### src/rtl/misaligned_lsu_if.sv
// rtl/misaligned_lsu_if.sv - MEM-stage request and data-memory port bundle for misaligned_lsu
interface misaligned_lsu_if;
  logic        memreadM_in;
  logic        memwriteM_in;
  logic [31:0] aluAddress_in;
  logic [31:0] DataWriteM_in;
  logic [2:0]  func3;
  logic [31:0] mem_addr;
  logic [31:0] mem_wdata;
  logic        mem_we;
  logic [2:0]  mem_func3;
  logic [31:0] mem_rdata;
  logic [31:0] load_data_out;
  logic        stall_out;
  logic        misalign_exc_out;

  modport master (
    output memreadM_in, memwriteM_in, aluAddress_in, DataWriteM_in, func3, mem_rdata,
    input  mem_addr, mem_wdata, mem_we, mem_func3, load_data_out, stall_out, misalign_exc_out
  );

  modport slave (
    input  memreadM_in, memwriteM_in, aluAddress_in, DataWriteM_in, func3, mem_rdata,
    output mem_addr, mem_wdata, mem_we, mem_func3, load_data_out, stall_out, misalign_exc_out
  );
endinterface

### src/rtl/misaligned_lsu.sv
// rtl/misaligned_lsu.sv - MEM-stage load/store sequencer that splits misaligned accesses into byte ops
module misaligned_lsu #(
  parameter bit SPLIT_EN = 1'b1
) (
  input logic             clk,
  input logic             reset,
  misaligned_lsu_if.slave bus
);
  localparam logic [0:0] IDLE  = 1'b0;
  localparam logic [0:0] SPLIT = 1'b1;

  logic [0:0]  state;
  logic [1:0]  byte_idx;
  logic [23:0] acc;

  logic        request;
  logic        is_half;
  logic        is_word;
  logic        mis;
  logic        split_active;
  logic        is_last;
  logic        sign_bit;
  logic [1:0]  cur_idx;
  logic [1:0]  last_idx;
  logic [7:0]  wr_byte;
  logic [31:0] assembled;

  assign request  = bus.memreadM_in | bus.memwriteM_in;
  assign is_half  = (bus.func3 == 3'b001) || (bus.func3 == 3'b101);
  assign is_word  = (bus.func3 == 3'b010);
  assign mis      = (is_half && bus.aluAddress_in[0]) ||
                    (is_word && (bus.aluAddress_in[1:0] != 2'b00));
  // Reset forces pass-through so the pipeline is released in the same cycle it is asserted.
  assign split_active = SPLIT_EN && !reset && ((state == SPLIT) || (request && mis));
  assign cur_idx  = (state == SPLIT) ? byte_idx : 2'd0;
  assign last_idx = is_word ? 2'd3 : 2'd1;
  assign is_last  = (cur_idx == last_idx);
  assign sign_bit = !bus.func3[2] && bus.mem_rdata[7];

  always_comb begin
    wr_byte = bus.DataWriteM_in[7:0];
    case (cur_idx)
      2'd1:    wr_byte = bus.DataWriteM_in[15:8];
      2'd2:    wr_byte = bus.DataWriteM_in[23:16];
      2'd3:    wr_byte = bus.DataWriteM_in[31:24];
      default: wr_byte = bus.DataWriteM_in[7:0];
    endcase
  end

  assign assembled = is_word ? {bus.mem_rdata[7:0], acc}
                             : {{16{sign_bit}}, bus.mem_rdata[7:0], acc[7:0]};

  always_comb begin
    bus.mem_addr      = bus.aluAddress_in;
    bus.mem_wdata     = bus.DataWriteM_in;
    bus.mem_we        = bus.memwriteM_in;
    bus.mem_func3     = bus.func3;
    bus.load_data_out = bus.mem_rdata;
    bus.stall_out     = 1'b0;
    if (split_active) begin
      bus.mem_addr      = bus.aluAddress_in + {30'd0, cur_idx};
      bus.mem_wdata     = {24'd0, wr_byte};
      bus.mem_func3     = bus.memwriteM_in ? 3'b000 : 3'b100;
      bus.load_data_out = assembled;
      bus.stall_out     = !is_last;
    end
  end

  assign bus.misalign_exc_out = mis && request && !SPLIT_EN;

  always_ff @(posedge clk or posedge reset) begin
    if (reset) begin
      state    <= IDLE;
      byte_idx <= 2'd0;
      acc      <= 24'd0;
    end else if (split_active) begin
      if (is_last) begin
        state    <= IDLE;
        byte_idx <= 2'd0;
        acc      <= 24'd0;
      end else begin
        state    <= SPLIT;
        byte_idx <= cur_idx + 2'd1;
        case (cur_idx)
          2'd0:    acc[7:0]   <= bus.mem_rdata[7:0];
          2'd1:    acc[15:8]  <= bus.mem_rdata[7:0];
          default: acc[23:16] <= bus.mem_rdata[7:0];
        endcase
      end
    end
  end
endmodule

### src/flat_wrapper.sv
// flat-port wrapper written by rule: the top's interface ports become plain ports
module misaligned_lsu_flat 
#(
  parameter bit SPLIT_EN = 1'b1
)
  (clk, reset, bus_memreadM_in, bus_memwriteM_in, bus_aluAddress_in, bus_DataWriteM_in, bus_func3, bus_mem_rdata, bus_mem_addr, bus_mem_wdata, bus_mem_we, bus_mem_func3, bus_load_data_out, bus_stall_out, bus_misalign_exc_out);
  misaligned_lsu_if bus_i ();
  input logic clk;
  input logic reset;
  input wire logic [$bits(bus_i.memreadM_in)-1:0] bus_memreadM_in;
  input wire logic [$bits(bus_i.memwriteM_in)-1:0] bus_memwriteM_in;
  input wire logic [$bits(bus_i.aluAddress_in)-1:0] bus_aluAddress_in;
  input wire logic [$bits(bus_i.DataWriteM_in)-1:0] bus_DataWriteM_in;
  input wire logic [$bits(bus_i.func3)-1:0] bus_func3;
  input wire logic [$bits(bus_i.mem_rdata)-1:0] bus_mem_rdata;
  output wire logic [$bits(bus_i.mem_addr)-1:0] bus_mem_addr;
  output wire logic [$bits(bus_i.mem_wdata)-1:0] bus_mem_wdata;
  output wire logic [$bits(bus_i.mem_we)-1:0] bus_mem_we;
  output wire logic [$bits(bus_i.mem_func3)-1:0] bus_mem_func3;
  output wire logic [$bits(bus_i.load_data_out)-1:0] bus_load_data_out;
  output wire logic [$bits(bus_i.stall_out)-1:0] bus_stall_out;
  output wire logic [$bits(bus_i.misalign_exc_out)-1:0] bus_misalign_exc_out;
  assign bus_i.memreadM_in = bus_memreadM_in;
  assign bus_i.memwriteM_in = bus_memwriteM_in;
  assign bus_i.aluAddress_in = bus_aluAddress_in;
  assign bus_i.DataWriteM_in = bus_DataWriteM_in;
  assign bus_i.func3 = bus_func3;
  assign bus_i.mem_rdata = bus_mem_rdata;
  assign bus_mem_addr = bus_i.mem_addr;
  assign bus_mem_wdata = bus_i.mem_wdata;
  assign bus_mem_we = bus_i.mem_we;
  assign bus_mem_func3 = bus_i.mem_func3;
  assign bus_load_data_out = bus_i.load_data_out;
  assign bus_stall_out = bus_i.stall_out;
  assign bus_misalign_exc_out = bus_i.misalign_exc_out;
  misaligned_lsu #(.SPLIT_EN(SPLIT_EN)) u_core (.clk(clk), .reset(reset), .bus(bus_i));
endmodule
### config.mk
export PLATFORM = ihp-sg13g2
export DESIGN_NAME = misaligned_lsu_flat
export DESIGN_NICKNAME = d
export VERILOG_FILES = /design/src/rtl/misaligned_lsu_if.sv /design/src/rtl/misaligned_lsu.sv /design/src/flat_wrapper.sv
export SDC_FILE = /design/constraint.sdc
export NUM_CORES = 1
export LEC_CHECK = 0
export BUFFER_PORTS_ARGS = -buffer_cell sg13g2_buf_2
export CAP_MARGIN = 20
export CORE_MARGIN = 18
export CORE_UTILIZATION = 42
export CTS_CLUSTER_DIAMETER = 120
export DETAILED_ROUTE_END_ITERATION = 6
export GPL_TIMING_DRIVEN = 0
export MAX_ROUTING_LAYER = Metal4
export PLACE_DENSITY = 0.77
export SYNTH_ARGS = -nofsm -noshare
export SYNTH_HDL_FRONTEND = slang
export SYNTH_SLANG_ARGS = --single-unit
### constraint.sdc
create_clock -name clk -period 2 [get_ports clk]
set_input_delay 0.4 -clock clk [delete_from_list [all_inputs] [get_ports clk]]
set_output_delay 0.4 -clock clk [all_outputs]
set_load 0.01 [all_outputs]
==> results of run 1 <==
[final timing paths]
path	start	end	slack, ns	depth (start not counted)
max	bus_aluAddress_in[7]	bus_mem_addr[22]	0.05	10
min	u_core.acc[16]$_DFFE_PP0P_	u_core.acc[16]$_DFFE_PP0P_	0.32	1
max reg2reg	u_core.byte_idx[1]$_DFFE_PP0P_	u_core.acc[23]$_DFFE_PP0P_	0.70	7
min reg2reg	u_core.acc[16]$_DFFE_PP0P_	u_core.acc[16]$_DFFE_PP0P_	0.32	1
max in group asynchronous	reset	u_core.acc[1]$_DFFE_PP0P_	1.05	4
min in group asynchronous	reset	u_core.state$_DFFE_PP0P_	0.59	3
[registers in the layout (all words and copies together), names as in the netlist]
name / flops
u_core.byte_idx: 2
u_core.acc: 24
u_core.state: 1
[per-stage QoR]
step / instance area [um2] / power [mW] / hold slack, ns / utilization, % / instances
detailed placement: 7200 / 2.41 / 0.310 / 59.2 / 570
global placement: 7020 / 2.34 / 0.308 / 57.8 / 546
floorplan: 5190 / 1.92 / 0.299 / - / 344
global route: 7760 / 2.85 / 0.333 / 63.8 / 597
finish: 7760 / 2.70 / 0.321 / 63.8 / 597
CTS: 7420 / 2.65 / 0.323 / 61.0 / 583
[what timing repair did]
action,CTS,global route
resized for setup,22,27
setup buffers,7,16
hold buffers,0,0
pin swaps,4,7
setup endpoints to repair,73,60
[layer usage]
layer | share of wire [%] | vias up
Metal5 | 0 | -
Metal4 | 3.6 | 0
Metal3 | 37 | 104
Metal2 | 60 | 1562
Metal1 | - | 1724
[cell type report]
type | count | area share, %
plain buffers | 27 | 3.48
flip-flops and latches | 27 | 17.1
multi-input cells | 275 | 45.9
tie cells | 1 | 0.0935
clock buffers | 5 | 0.935
inverters | 12 | 0.888
clock inverters | 1 | 0.0701
repair buffers | 249 | 31.5
[critical path: stages]
cell and delay (ns):
buf_16 0.05, and3_2 0.15, nand4_1 0.14, or4_1 0.27, buf_8 0.10, buf_16 0.07
buf_1 0.07, nor3_2 0.07, xor2_1 0.12, buf_2 0.10
[power by group through the flow]
stage          clock network [mW]  logic, mW  registers (mW)
2_1_floorplan                   0      0.775            1.14
3_3_place_gp                    0       1.18            1.16
3_5_place_dp                    0       1.24            1.17
4_1_cts                     0.214       1.28            1.16
5_1_grt                     0.239       1.43            1.19
6_report                    0.210       1.33            1.17
[cells by family (layout without fill, tap and decap cells)]
group / count (synthesis) / after routing
other: 1 / 1
buffers and inverters: 41 / 294
multiplexers: 73 / 73
AND/OR/NAND/NOR: 117 / 117
XOR/XNOR: 34 / 34
AO/OA/AOI/OAI: 51 / 51
flip-flops: 27 / 27
[synthesized netlist by cell type (all sizes together) (2+ instances only)]
cell | instances | area share [%]
nand2b | 2 | 0.35
nand4 | 7 | 1.5
a22oi | 17 | 3.6
nor2 | 11 | 1.6
nor3 | 9 | 2.3
nor2b | 13 | 2.4
nand3 | 9 | 1.6
nand2 | 14 | 2.0
inv | 12 | 1.3
and3 | 4 | 0.98
a21o | 15 | 3.7
o21ai | 13 | 2.3
nor4 | 6 | 2.1
xnor2 | 24 | 6.7
and2 | 38 | 6.6
mux2 | 73 | 26
buf | 29 | 5.1
a21oi | 6 | 1.0
xor2 | 10 | 2.8
dfrbpq | 27 | 25
==> flow_summary_export.csv, run 1 <==
group,metric,value,unit
outcome,status,"finished, final reports clean",
die,initial_core_util,42.7,%
global_routing,grt_use_metal3,13.6,%
logic_synthesis,syn_inst,344,
global_routing,gr-usage-metal2,28.9,%
route,wl_metal2,10200,um
clock_tree,clock-sinks,27,
place,dp_slack,-0.437,ns
clock_tree,cts_root_buffer,"buf_4",
logic_synthesis,synthMuxAreaShare,25.5,%
global_routing,grtUsageTotal,14.1,%
power_and_ir_drop,peakVddDrop,7250,uV
clock_tree,htree_levels,2,
global_routing,antenna_found_initial,0,
critical_path,crit_type,"in2out",
timing,clock.fmax,0.512,GHz
power_and_ir_drop,p_seq_share,43.2,%
clock_tree,tritoncts,"built",
critical_path,arrival,1.55,ns
logic_synthesis,synth_compound_area_share,10.5,%
die,tap_cells,0,
logic_synthesis,synth_area,5190,um2
logic_synthesis,synth_comb_area_leader,"multiplexers",
global_routing,grt_pass1_wl,24700,um
die,die_h,147,um
route,wire_per_inst,28.7,um
route,drc,0,
critical_path,required,1.60,ns
clock_tree,clk_path_buf_depth,2,
die,die_x,147,um
logic_synthesis,synthSimpleGateAreaFrac,22.4,%
logic_synthesis,synth_xor_area_share,9.51,%
timing,setup_viol_count_final,0,
place,gp_congestion,0.738,
timing,period_needed,1.95,ns
logic_synthesis,yosysSeqAreaShare,25.5,%
timing,setup_slack,0.0464,ns
die,fp.coreArea,12200,um2
power_and_ir_drop,p_sw,0.800,mW
power_and_ir_drop,p_clk_share,7.8,%
global_routing,grt_overflow,0,
route,wl_metal4,609,um
route,dr_wl_metal3,6310,um
timing,finalSetupTns,0,ns
clock_tree,clock_latency,0.20,ns
timing,slew_viol_final,0,
place,dp_hpwl,14200,um
finish,area_delta_synth_final,49.5,%
min_path,worstHoldPathType,"reg2reg",
finish,fillers,657,
power_and_ir_drop,p_sw_share,29.6,%
timing,finClkSkew,0.00474,ns
timing,hold_viol_final,0,
logic_synthesis,postSynthRegisterBits,27,
clock_tree,clkTransAtPathRegs,0.05,ns
power_and_ir_drop,internal_power,1.90,mW
job,cap_violations,0,
timing,worst_slew_pin_slew,0.288,ns
logic_synthesis,postSynthAreaPerCell,15.1,um2
power_and_ir_drop,comb_power_share,49.0,%
die,fp-row-count,29,
finish,final_common_cell,"buf_2",
logic_synthesis,synth_warnings,1,
finish,multiInputGateArea,3570,um2
finish,drive_above_1_share,43.0,%
die,ioPinCount,205,
route,via_per_inst,5.68,
timing,slew_headroom,88.5,%
critical_path,endpoint_kind,"output pin",
timing,drv_fanout,0,
power_and_ir_drop,power_density,349,nW/um2
global_routing,grt_max_degree,9,
logic_synthesis,synth_cell_type_count,32,
finish,final_net_count,701,
route,ant_nets,0,
global_routing,grt.busiest_layer,"Metal2",
finish,final_cell_mix,"buf_2 (212), mux2_1 (73), buf_1 (47)",
global_routing,use_metal4,0,%
route,totalWireLength,17100,um
clock_tree,cts_buffers,5,
die,dieArea,21700,um2
finish,ff_latch_area,1320,um2
route,dr.pass1.iters,4,
critical_path,cp_max_fo,7,
timing,period_share,97.7,%
finish,diodes,0,
critical_path,cp-start-kind,"input port",
place,port_buffers,202,
route,drtIter0Drc,270,
route,dr_total_vias,3390,
logic_synthesis,ys.flop_type,"dfrbpq_1",
power_and_ir_drop,power.leakage,333,nW
global_routing,first_global_vias,3436,
logic_synthesis,synth_nets,447,
No activity file was read; power rests on OpenSTA's default activity.
==> inputs of run 2 (changes only) <==
CORE_UTILIZATION = 46   (was 42)
PLACE_DENSITY = 0.8   (was 0.77)
clock period = 1.9 ns   (was 2 ns; I/O delays follow)
==> flow_summary_export.csv, run 2 (synthesis results as in run 1) <==
group,metric,value,unit
finish,multiInputGateArea,3580,um2
timing,setup_slack,0.0143,ns
power_and_ir_drop,p_sw_share,29.8,%
clock_tree,cts_root_buffer,"buf_4",
finish,fillers,539,
global_routing,grtUsageTotal,15.2,%
clock_tree,clk_path_buf_depth,2,
route,dr_total_vias,3420,
finish,drive_above_1_share,44.6,%
timing,clock.fmax,0.530,GHz
critical_path,endpoint_kind,"output pin",
clock_tree,clkTransAtPathRegs,0.05,ns
timing,hold_viol_final,0,
timing,drv_fanout,0,
route,ant_nets,0,
finish,final_common_cell,"buf_2",
die,tap_cells,0,
route,via_per_inst,5.73,
finish,largest_register_ffs,24,
finish,area_delta_synth_final,51.4,%
timing,period_share,99.2,%
finish,instances_no_fill,597,
route,drc,0,
critical_path,cp_slowest_cell,"nand4_1",
timing,setup_viol_count_final,0,
global_routing,first_global_vias,3465,
power_and_ir_drop,power.leakage,242,nW
timing,period_needed,1.89,ns
route,totalWireLength,17200,um
timing,slew_headroom,88.5,%
min_path,min_path_cells,1,
route,drtIter0Drc,193,
global_routing,grt_pass1_wl,24600,um
place,dp_slack,-0.662,ns
power_and_ir_drop,p_clk_share,7.8,%
critical_path,cp-start-kind,"input port",
die,die_h,142,um
critical_path,critical_path.max_stage_delay,0.18,ns
critical_path,crit_type,"in2out",
outcome,status,"finished, final reports clean",
die,fp-row-count,27,
die,ioPinCount,205,
die,fp.coreArea,10800,um2
clock_tree,clock-sinks,27,
critical_path,arrival,1.51,ns
clock_tree,cts_buffers,5,
global_routing,grt_overflow,0,
power_and_ir_drop,peakVddDrop,8870,uV
job,cap_violations,0,
clock_tree,tritoncts,"built",
die,dieArea,20200,um2
finish,largestRegisters,"u_core.acc (24), u_core.byte_idx (2), u_core.state (1)",
power_and_ir_drop,internal_power,2.04,mW
min_path,worstHoldPathType,"reg2reg",
critical_path,r2r_cells,8,
clock_tree,htree_levels,2,
place,gp_congestion,0.738,
critical_path,required,1.52,ns
critical_path,path_cells,"buf_2 > and2_2 > nand4_1 > buf_1 > nor4_2 > buf_1 > nand3_1 > xnor2_1 > buf_2",
power_and_ir_drop,p_sw,0.863,mW
global_routing,antenna_found_initial,0,
finish,regMostFlops,"u_core.acc",
timing,finClkSkew,0.00193,ns
finish,final_core_util,72.9,%
global_routing,grt_max_degree,9,
timing,slew_viol_final,0,
clock_tree,ctsHoldBuffers,0,
route,dr.pass1.iters,5,
finish,final_cell_mix,"buf_2 (211), mux2_1 (73), buf_1 (42)",
timing,rsz0062_at_grt,"yes",
place,placed_cells_incl_taps,571,
power_and_ir_drop,power_density,369,nW/um2
die,die_x,142,um
timing,finalSetupTns,0,ns
clock_tree,clock_latency,0.20,ns
power_and_ir_drop,p_seq_share,42.2,%
finish,ff_latch_area,1320,um2
power_and_ir_drop,comb_power_share,50.0,%
finish,diodes,0,
place,port_buffers,202,
timing,worst_slew_pin_slew,0.287,ns
critical_path,cp_max_fo,3,
finish,final_net_count,701,
timing,hold_ws,0.322,ns
place,dp_hpwl,14300,um
die,initial_core_util,48.1,%
route,wire_per_inst,28.8,um
==> run 2: timing repair <==
item,in CTS,in global routing
setup buffers,9,13
endpoints found under the setup margin,85,67
pin swaps,5,13
gates resized for setup,38,30
==> run 2: metrics by stage <==
stage / area, um2 / power, mW
after floorplan: 5190 / 2.02
after global routing: 7860 / 3.04
after global placement: 7020 / 2.47
final: 7860 / 2.90
after detailed placement: 7200 / 2.54
after CTS: 7540 / 2.83
==> run 2: area by class of cell <==
class	count	share of cell area, %
inverters	12	0.924
repair buffers	248	31.8
flip-flops and latches	27	16.8
plain buffers	28	3.86
tie cells	1	0.0924
clock inverters	1	0.0693
multi-input cells	275	45.5
clock buffers	5	0.924
==> run 2: final timing paths <==
path	end	slack, ns	from
worst max-delay path	bus_mem_addr[30]	0.01	bus_aluAddress_in[12]
worst min-delay path	u_core.acc[4]$_DFFE_PP0P_	0.32	u_core.acc[4]$_DFFE_PP0P_
worst max register to register	u_core.acc[17]$_DFFE_PP0P_	0.55	u_core.byte_idx[1]$_DFFE_PP0P_
worst min register to register	u_core.acc[4]$_DFFE_PP0P_	0.32	u_core.acc[4]$_DFFE_PP0P_
max in group asynchronous	u_core.acc[11]$_DFFE_PP0P_	1.14	reset
min in group asynchronous	u_core.state$_DFFE_PP0P_	0.46	reset
==> run 2: power by group through the flow <==
stage | clock network, mW | logic (mW) | registers, mW
global route | 0.247 | 1.55 | 1.24
CTS | 0.226 | 1.38 | 1.22
detailed placement | 0 | 1.31 | 1.23
finish | 0.226 | 1.45 | 1.22
global placement | 0 | 1.24 | 1.22
floorplan | 0 | 0.816 | 1.20
==> run 2: routing by layer <==
metal / GRT usage, % / wire length, um
Metal2: 30.9 / 10300
Metal3: 14.6 / 6430
Metal4: 0.0463 / 487
Metal5: - / 0
==> run 2: worst max-delay path: cells and delay by family <==
| family | cells | cell delay [ns] |
|---|---|---|
| xor gates and xnor gates | 1 | 0.13 |
| buffers and inverters | 4 | 0.41 |
| and+or+nand+nor | 4 | 0.59 |
==> inputs of run 3 (changes only) <==
CORE_UTILIZATION = 42   (was 46)
PLACE_DENSITY = 0.79   (was 0.8)
clock period = 1.6 ns   (was 1.9 ns; I/O delays follow)
==> flow_summary_export.csv, run 3 (synthesis results as in run 1) <==
group,metric,value,unit
outcome,status,"finished, violations left",
outcome,violations,"negative setup slack",
finish,final_core_util,71.0,%
timing,slew_viol_final,0,
power_and_ir_drop,power_density,430,nW/um2
timing,setup_viol_count_final,79,
place,port_buffers,202,
die,tap_cells,0,
min_path,min_path_cells,1,
place,gp_congestion,0.747,
critical_path,endpoint_kind,"output pin",
global_routing,first_global_vias,3592,
route,dr.pass1.iters,4,
die,dieArea,21700,um2
clock_tree,ctsHoldBuffers,0,
timing,finalSetupTns,-5.83,ns
route,wl_metal2,10800,um
global_routing,grt_overflow,0,
critical_path,cp-start-kind,"input port",
timing,rsz0062_at_grt,"yes",
route,dr_wl_metal3,6530,um
finish,final_common_cell,"buf_2",
clock_tree,clkTransAtPathRegs,0.05,ns
die,die_h,147,um
global_routing,grtUsageTotal,15.0,%
timing,hold_viol_final,0,
die,fp-row-count,29,
route,drc,0,
route,dr_total_vias,3568,
global_routing,grt_max_degree,9,
timing,slew_headroom,89.1,%
clock_tree,htree_levels,2,
route,wl_metal4,676,um
job,cap_violations,0,
critical_path,crit_type,"in2out",
timing,period_share,113,%
finish,final_net_count,719,
power_and_ir_drop,peakVddDrop,6270,uV
timing,finClkSkew,0.00433,ns
finish,area_delta_synth_final,66.2,%
finish,largest_register_ffs,24,
critical_path,cp_max_fo,7,
timing,drv_fanout,0,
route,wire_per_inst,29.3,um
global_routing,antenna_found_initial,0,
clock_tree,cts_buffers,5,
global_routing,grt_pass1_wl,26500,um
route,totalWireLength,18000,um
die,ioPinCount,205,
finish,final_cell_mix,"buf_2 (210), mux2_1 (73), buf_1 (43)",
finish,fillers,566,
min_path,worstHoldPathType,"reg2reg",
clock_tree,clk_path_buf_depth,2,
critical_path,required,1.28,ns
critical_path,r2r_cells,7,
finish,regMostFlops,"u_core.acc",
route,via_per_inst,5.80,
finish,diodes,0,
die,initial_core_util,42.7,%
finish,largestRegisters,"u_core.acc (24), u_core.byte_idx (2), u_core.state (1)",
power_and_ir_drop,power.leakage,309,nW
place,dp_hpwl,14400,um
critical_path,arrival,1.49,ns
timing,clock.fmax,0.553,GHz
die,fp.coreArea,12200,um2
route,ant_nets,0,
finish,drive_above_1_share,47.8,%
clock_tree,clock_latency,0.20,ns
timing,period_needed,1.81,ns
critical_path,r2r_slack,0.26,ns
route,drtIter0Drc,195,
die,die_x,147,um
timing,setup_slack,-0.207,ns
timing,worst_slew_pin_slew,0.273,ns
clock_tree,cts_root_buffer,"buf_4",
clock_tree,clock-sinks,27,
clock_tree,tritoncts,"built",
## run 3: cell types whose count changed in the layout (fill, tap and decap cells not counted), sizes merged
cell,delta
buf,+18
## run 3: worst max-delay path, stage by stage
cell and delay [ns]:
buf_2 0.11, nor2b_2 0.07, nand4_1 0.15, or4_1 0.26, buf_8 0.10, buf_16 0.07
buf_8 0.07, nor3_2 0.11, xnor2_1 0.11, buf_2 0.10
## run 3: power breakdown
group          switching, mW  internal [mW]
combinational          0.802           1.17
sequential             0.112           1.36
clock                  0.148          0.118
## run 3: final cells by class
type / count / area, um2 / share of cell area, %
multi-input combinational: 275 / 3620 / 42.0
timing repair buffer: 270 / 3100 / 35.9
clock inverter: 1 / 5.44 / 0.0631
clock buffer: 5 / 72.6 / 0.842
inverter: 12 / 76.2 / 0.884
tie: 1 / 7.26 / 0.0842
sequential: 27 / 1330 / 15.4
buffer: 24 / 415 / 4.82
## run 3: final timing paths
kind	start	to
max	reset	bus_mem_addr[20]
min	u_core.acc[14]$_DFFE_PP0P_	u_core.acc[14]$_DFFE_PP0P_
max reg2reg	u_core.state$_DFFE_PP0P_	u_core.acc[0]$_DFFE_PP0P_
min reg2reg	u_core.acc[14]$_DFFE_PP0P_	u_core.acc[14]$_DFFE_PP0P_
max in group asynchronous	reset	u_core.acc[11]$_DFFE_PP0P_
min in group asynchronous	reset	u_core.state$_DFFE_PP0P_
## run 3: timing repair
action | 4_1_cts | 5_1_grt
gates resized for setup | 93 | 38
setup buffers | 35 | 15
endpoints found under the setup margin | 91 | 91
pin swaps | 28 | 38
## run 3: layer usage
layer	GRT usage [%]	share of wire (%)
Metal4	0.386	3.7
Metal5	-	0
Metal2	31.1	60
Metal3	14.0	36
## run 3: through the flow
step	hold slack (ns)	setup slack (ns)	total power, mW	instances	area, um2
after floorplan	0.299	0.0298	2.40	344	5190
after global placement	0.308	-0.256	2.93	546	7030
after detailed placement	0.311	-0.701	3.01	570	7200
after CTS	0.324	-0.182	3.59	603	8250
after global routing	0.337	-0.281	3.90	615	8620
final	0.324	-0.207	3.71	615	8620
